### src/rtl/serial_deser_pkg.sv
// Shared types and defaults for the serial-to-parallel receive stage.
package serial_deser_pkg;

    localparam int DESER_W = 8;

    typedef enum logic {
        IDLE = 1'b0,
        RECV = 1'b1
    } deser_state_t;

endpackage

### src/rtl/deser_bit_cnt.sv
// Bit counter for the deserializer: clear (optionally counting the same-cycle bit),
// increment, and a terminal-count flag raised when the next bit completes the word.
module deser_bit_cnt #(
    parameter int W = 8
) (
    input  logic clk,
    input  logic rst_b,
    input  logic clr,
    input  logic inc,
    output logic tc
);

    localparam int CW = $clog2(W + 1);

    logic [CW-1:0] cnt_q;

    assign tc = (cnt_q == CW'(W - 1));

    always_ff @(posedge clk or negedge rst_b) begin
        if (!rst_b) begin
            cnt_q <= '0;
        end else if (clr) begin
            cnt_q <= inc ? CW'(1) : '0;
        end else if (inc) begin
            cnt_q <= tc ? '0 : cnt_q + CW'(1);
        end
    end

endmodule

### src/rtl/serial_deser.sv
// Serial-to-parallel receiver: collects an LSB-first bit stream into W-bit words
// and offers them on a valid/ready port with a sticky overrun flag.
module serial_deser
    import serial_deser_pkg::*;
#(
    parameter int W = DESER_W
) (
    input  logic         clk,
    input  logic         rst_b,
    input  logic         start,
    input  logic         bit_vld,
    input  logic         bit_in,
    input  logic         out_rdy,
    input  logic         ovf_clr,
    output logic [W-1:0] data_out,
    output logic         out_vld,
    output logic         busy,
    output logic         ovf
);

    // The collector keeps only the W-1 bits already received; the final bit is
    // taken straight from bit_in when the word completes.
    typedef logic [W-2:0] col_t;

    deser_state_t state_q, state_d;
    col_t         col_q, col_d;
    logic [W-1:0] data_d;
    logic         vld_d, ovf_d;
    logic         cnt_clr, cnt_inc, cnt_tc;
    logic         complete, overrun;

    deser_bit_cnt #(.W(W)) u_bit_cnt (
        .clk   (clk),
        .rst_b (rst_b),
        .clr   (cnt_clr),
        .inc   (cnt_inc),
        .tc    (cnt_tc)
    );

    always_ff @(posedge clk or negedge rst_b) begin
        if (!rst_b) begin
            state_q  <= IDLE;
            col_q    <= '0;
            data_out <= '0;
            out_vld  <= 1'b0;
            ovf      <= 1'b0;
        end else begin
            state_q  <= state_d;
            col_q    <= col_d;
            data_out <= data_d;
            out_vld  <= vld_d;
            ovf      <= ovf_d;
        end
    end

    always_comb begin
        state_d  = state_q;
        col_d    = col_q;
        cnt_clr  = 1'b0;
        cnt_inc  = 1'b0;
        complete = 1'b0;
        if (start) begin
            state_d = RECV;
            cnt_clr = 1'b1;
            cnt_inc = bit_vld;
            col_d   = '0;
            if (bit_vld) begin
                col_d[W-2] = bit_in;
            end
        end else if (state_q == RECV && bit_vld) begin
            cnt_inc = 1'b1;
            col_d   = col_t'({bit_in, col_q} >> 1);
            if (cnt_tc) begin
                complete = 1'b1;
                state_d  = IDLE;
            end
        end
    end

    always_comb begin
        data_d  = data_out;
        vld_d   = out_vld;
        ovf_d   = ovf;
        overrun = complete && out_vld && !out_rdy;
        if (complete && !overrun) begin
            data_d = {bit_in, col_q};
            vld_d  = 1'b1;
        end else if (out_vld && out_rdy) begin
            vld_d = 1'b0;
        end
        // A fresh overrun outranks a simultaneous clear.
        if (overrun) begin
            ovf_d = 1'b1;
        end else if (ovf_clr) begin
            ovf_d = 1'b0;
        end
    end

    assign busy = (state_q == RECV);

endmodule

### config.mk
export PLATFORM = asap7
export DESIGN_NAME = serial_deser
export DESIGN_NICKNAME = d
export VERILOG_FILES = /design/src/rtl/serial_deser_pkg.sv /design/src/rtl/deser_bit_cnt.sv /design/src/rtl/serial_deser.sv
export SDC_FILE = /design/constraint.sdc
export NUM_CORES = 1
export LEC_CHECK = 0
export BUFFER_PORTS_ARGS = -buffer_cell BUFx3_ASAP7_75t_R
export CORE_ASPECT_RATIO = 0.9
export CORE_MARGIN = 0.5
export CORE_UTILIZATION = 25
export CORNER = TC
export CTS_BUF_LIST = BUFx8_ASAP7_75t_R
export DETAILED_ROUTE_END_ITERATION = 10
export HOLD_SLACK_MARGIN = 5.0
export PLACE_DENSITY = 0.42
export SYNTH_ARGS = -nofsm -noshare
export SYNTH_HDL_FRONTEND = slang
export SYNTH_SLANG_ARGS = --single-unit
### constraint.sdc
# times in ps, capacitances in fF
create_clock -name clk -period 600 [get_ports clk]
set_clock_uncertainty 15 [all_clocks]
set_input_delay 60 -clock clk [delete_from_list [all_inputs] [get_ports clk]]
set_output_delay 60 -clock clk [all_outputs]
set_load 0.5 [all_outputs]
==> out/metrics.yaml <==
critical_path:
  critPathKind: "register to register"
  critPathMaxFanout: 11
  startpoint_type: "register"
  rr_startpoint: "busy"
  crit_start: "busy"
  end_kind: "register"
  cp.arrival_ps: 284
  critPathRequiredTime_ps: 627
routing:
  final_antenna_net_count: 0
  drcViolationCount: 0
  via_per_inst: 5.27
  drt_iter0_markers: 28
  vias: 1001
  wl_um: 261
  wl_per_cell_um: 1.37
  dr.pass1.iters: 2
cts:
  cts_sinks: 22
  cts_setup_buffers: 0
  cts.htree.levels: 1
  cts_tree: "built"
  cts_root_buf: "BUFx8"
  cts_buffers: 3
  clk_pin_slew_worst_paths_ps: 17
  worstSkewPairLatency_ps: 45
  clockBufferDepth: 2
synthesis:
  synth_top_flop_cell: "DFFASRHQNx1"
  yosys-top-cells-area: "DFFASRHQNx1 (55%), INVx1 (5.8%), AOI21x1 (5.4%), OA211x2 (5.4%), AND4x2 (3.8%)"
  synth_seq_cells: 22
  netlist-cell-type-count: 25
  yosysMostFrequentCell: "DFFASRHQNx1"
  async_reset_ff_share_pct: 100
  yosysTopAreaCell: "DFFASRHQNx1"
  ys_seq_area_share_pct: 55.0
  syn-mean-instance-area_um2: 0.155
  synth.top_cell.area_share_pct: 55.0
  synth_cells: 98
  netlist_area_um2: 15.2
  yosys_warnings: 1
  synthTopCellsByCount: "DFFASRHQNx1 (22), INVx1 (20), AOI21x1 (7), OA211x2 (7), AO21x1 (6)"
floorplanning:
  ios: 18
  die_y_um: 8.39
  core_area_um2: 59.4
  start_util_pct: 25.5
  die_x_um: 9.21
  dieArea_um2: 77.2
  rows: 27
finish:
  seq_area_um2: 8.34
  multi_input_area_um2: 5.07
  drive_above_1_share_pct: 30.9
  area_delta_synth_final_pct: 27.3
  final_nets: 144
  diodes: 0
  num-fill-cells: 297
grt:
  grt_pass1_wl_um: 425
  grt_max_degree: 23
  grt_pass1_vias: 905
  grt_use_total_pct: 4.48
  overflow: 0
placed_design:
  port_buffers: 17
  dpl.hpwl_um: 186
  gp_congestion: 0.487
timing:
  rsz0062_at_grt: "false"
  period_needed_ps: 257
  setup_tns_ps: 0
  final.period_utilization_pct: 42.8
  worst_slew_pin_slew_ps: 89.7
  slew_violations: 0
  slew_headroom_pct: 72.0
  final-setup-viol-count: 0
  fmax_mhz: 3900
  hold_violations: 0
status:
  status: "finished, final reports clean"
worst_hold_path:
  hold_path.class: "primary input to async pin"
power_and_ir_drop:
  p_per_area_mw_per_mm2: 4370
  p_total_w: 0.0000844
  leakage_nw: 13.9
  vdd_drop_max_mv: 1.03
run:
  cap_violations: 0
critical path: stages, from the launching register on:
cell	delay, ps
DFFASRHQNx1	75
INVx4	23
AND4x2	59
NAND3x1	41
AO21x2	36
per-layer routing:
layer  track usage [%]  routed length, um
M4                2.08                 21
M7                   0                  0
M3                8.53                117
M2                9.63                112
M6                   0                  0
M5                1.66                  9
cell families (layout without fill, tap and decap cells):
family                 count (synthesis)  count (layout)  synth area share [%]
AO/OA/AOI/OAI                         25              25                  18.4
other                                  1              22                 0.288
XOR/XNOR                               1               1                  1.15
AND/OR/NAND/NOR                       21              21                  13.9
buffers and inverters                 28              45                  11.3
flip-flops                            22              22                  55.0
per-stage QoR:
stage / util (%) / setup WS, ps / cells / area [um2] / hold slack [ps]
2_1_floorplan: - / 368 / 119 / 16.1 / 23.8
3_3_place_gp: 31.1 / 330 / 184 / 18.5 / 41.3
3_5_place_dp: 31.1 / 325 / 184 / 18.5 / 42.5
4_1_cts: 32.5 / 344 / 190 / 19.3 / 19.1
5_1_grt: 32.5 / 335 / 190 / 19.3 / 20.0
6_report: 32.5 / 343 / 190 / 19.3 / 15.7
final timing paths:
path	endpoint	slack, ps	cells after the start
min in group clk	ovf	20	3
max in group asynchronous	u_bit_cnt.cnt_q[2]	530	2
hold / removal	data_out[3]	16	2
hold reg to reg	ovf	42	1
setup reg to reg	data_out[7]	343	4
setup / recovery	data_out[7]	343	4
area by class of cell:
type                    instances  share of cell area [%]
well taps                      54                    8.16
tie cells                      22                    4.98
inverters                      22                    5.29
multi-input cells              47                    26.3
clock buffers                   4                    3.63
repair buffers                 19                    8.46
flip-flops and latches         22                    43.2
state kept, by name (all words and copies together) (netlist names):
| name | flops |
|---|---|
| ovf | 1 |
| col_q | 7 |
| out_vld | 1 |
| data_out | 8 |
| busy | 1 |
| u_bit_cnt.cnt_q | 4 |
timing repair:
action,in CTS,in global routing
endpoints found under the setup margin,0,0
endpoints found under the hold margin,18,0
gates resized for setup,0,0
hold buffers,2,0
report_power, final:
group	switching (W)	internal [W]
Clock	0.0000141	0.0000226
Sequential	0.00000192	0.0000349
Combinational	0.00000561	0.00000523
layout by cell type (no fill, tap or decap):
cell,n
DFFASRHQNx1,22
TIEHIx1,22
INVx1,20
BUFx3,17
OA211x2,7
AOI21x1,7
AO21x1,6
NAND2x1,5
AND4x2,5
AND4x1,4
BUFx8,4
AND3x1,2
AND2x2,2
BUFx2,2
INVx4,1
INVx2,1
OR2x2,1
NAND3x1,1
AO21x2,1
XNOR2x1,1
OR3x1,1
OAI21x1,1
AO32x1,1
AO33x2,1
OAI22x1,1
Note: power is estimated with default switching activity, not from simulation.
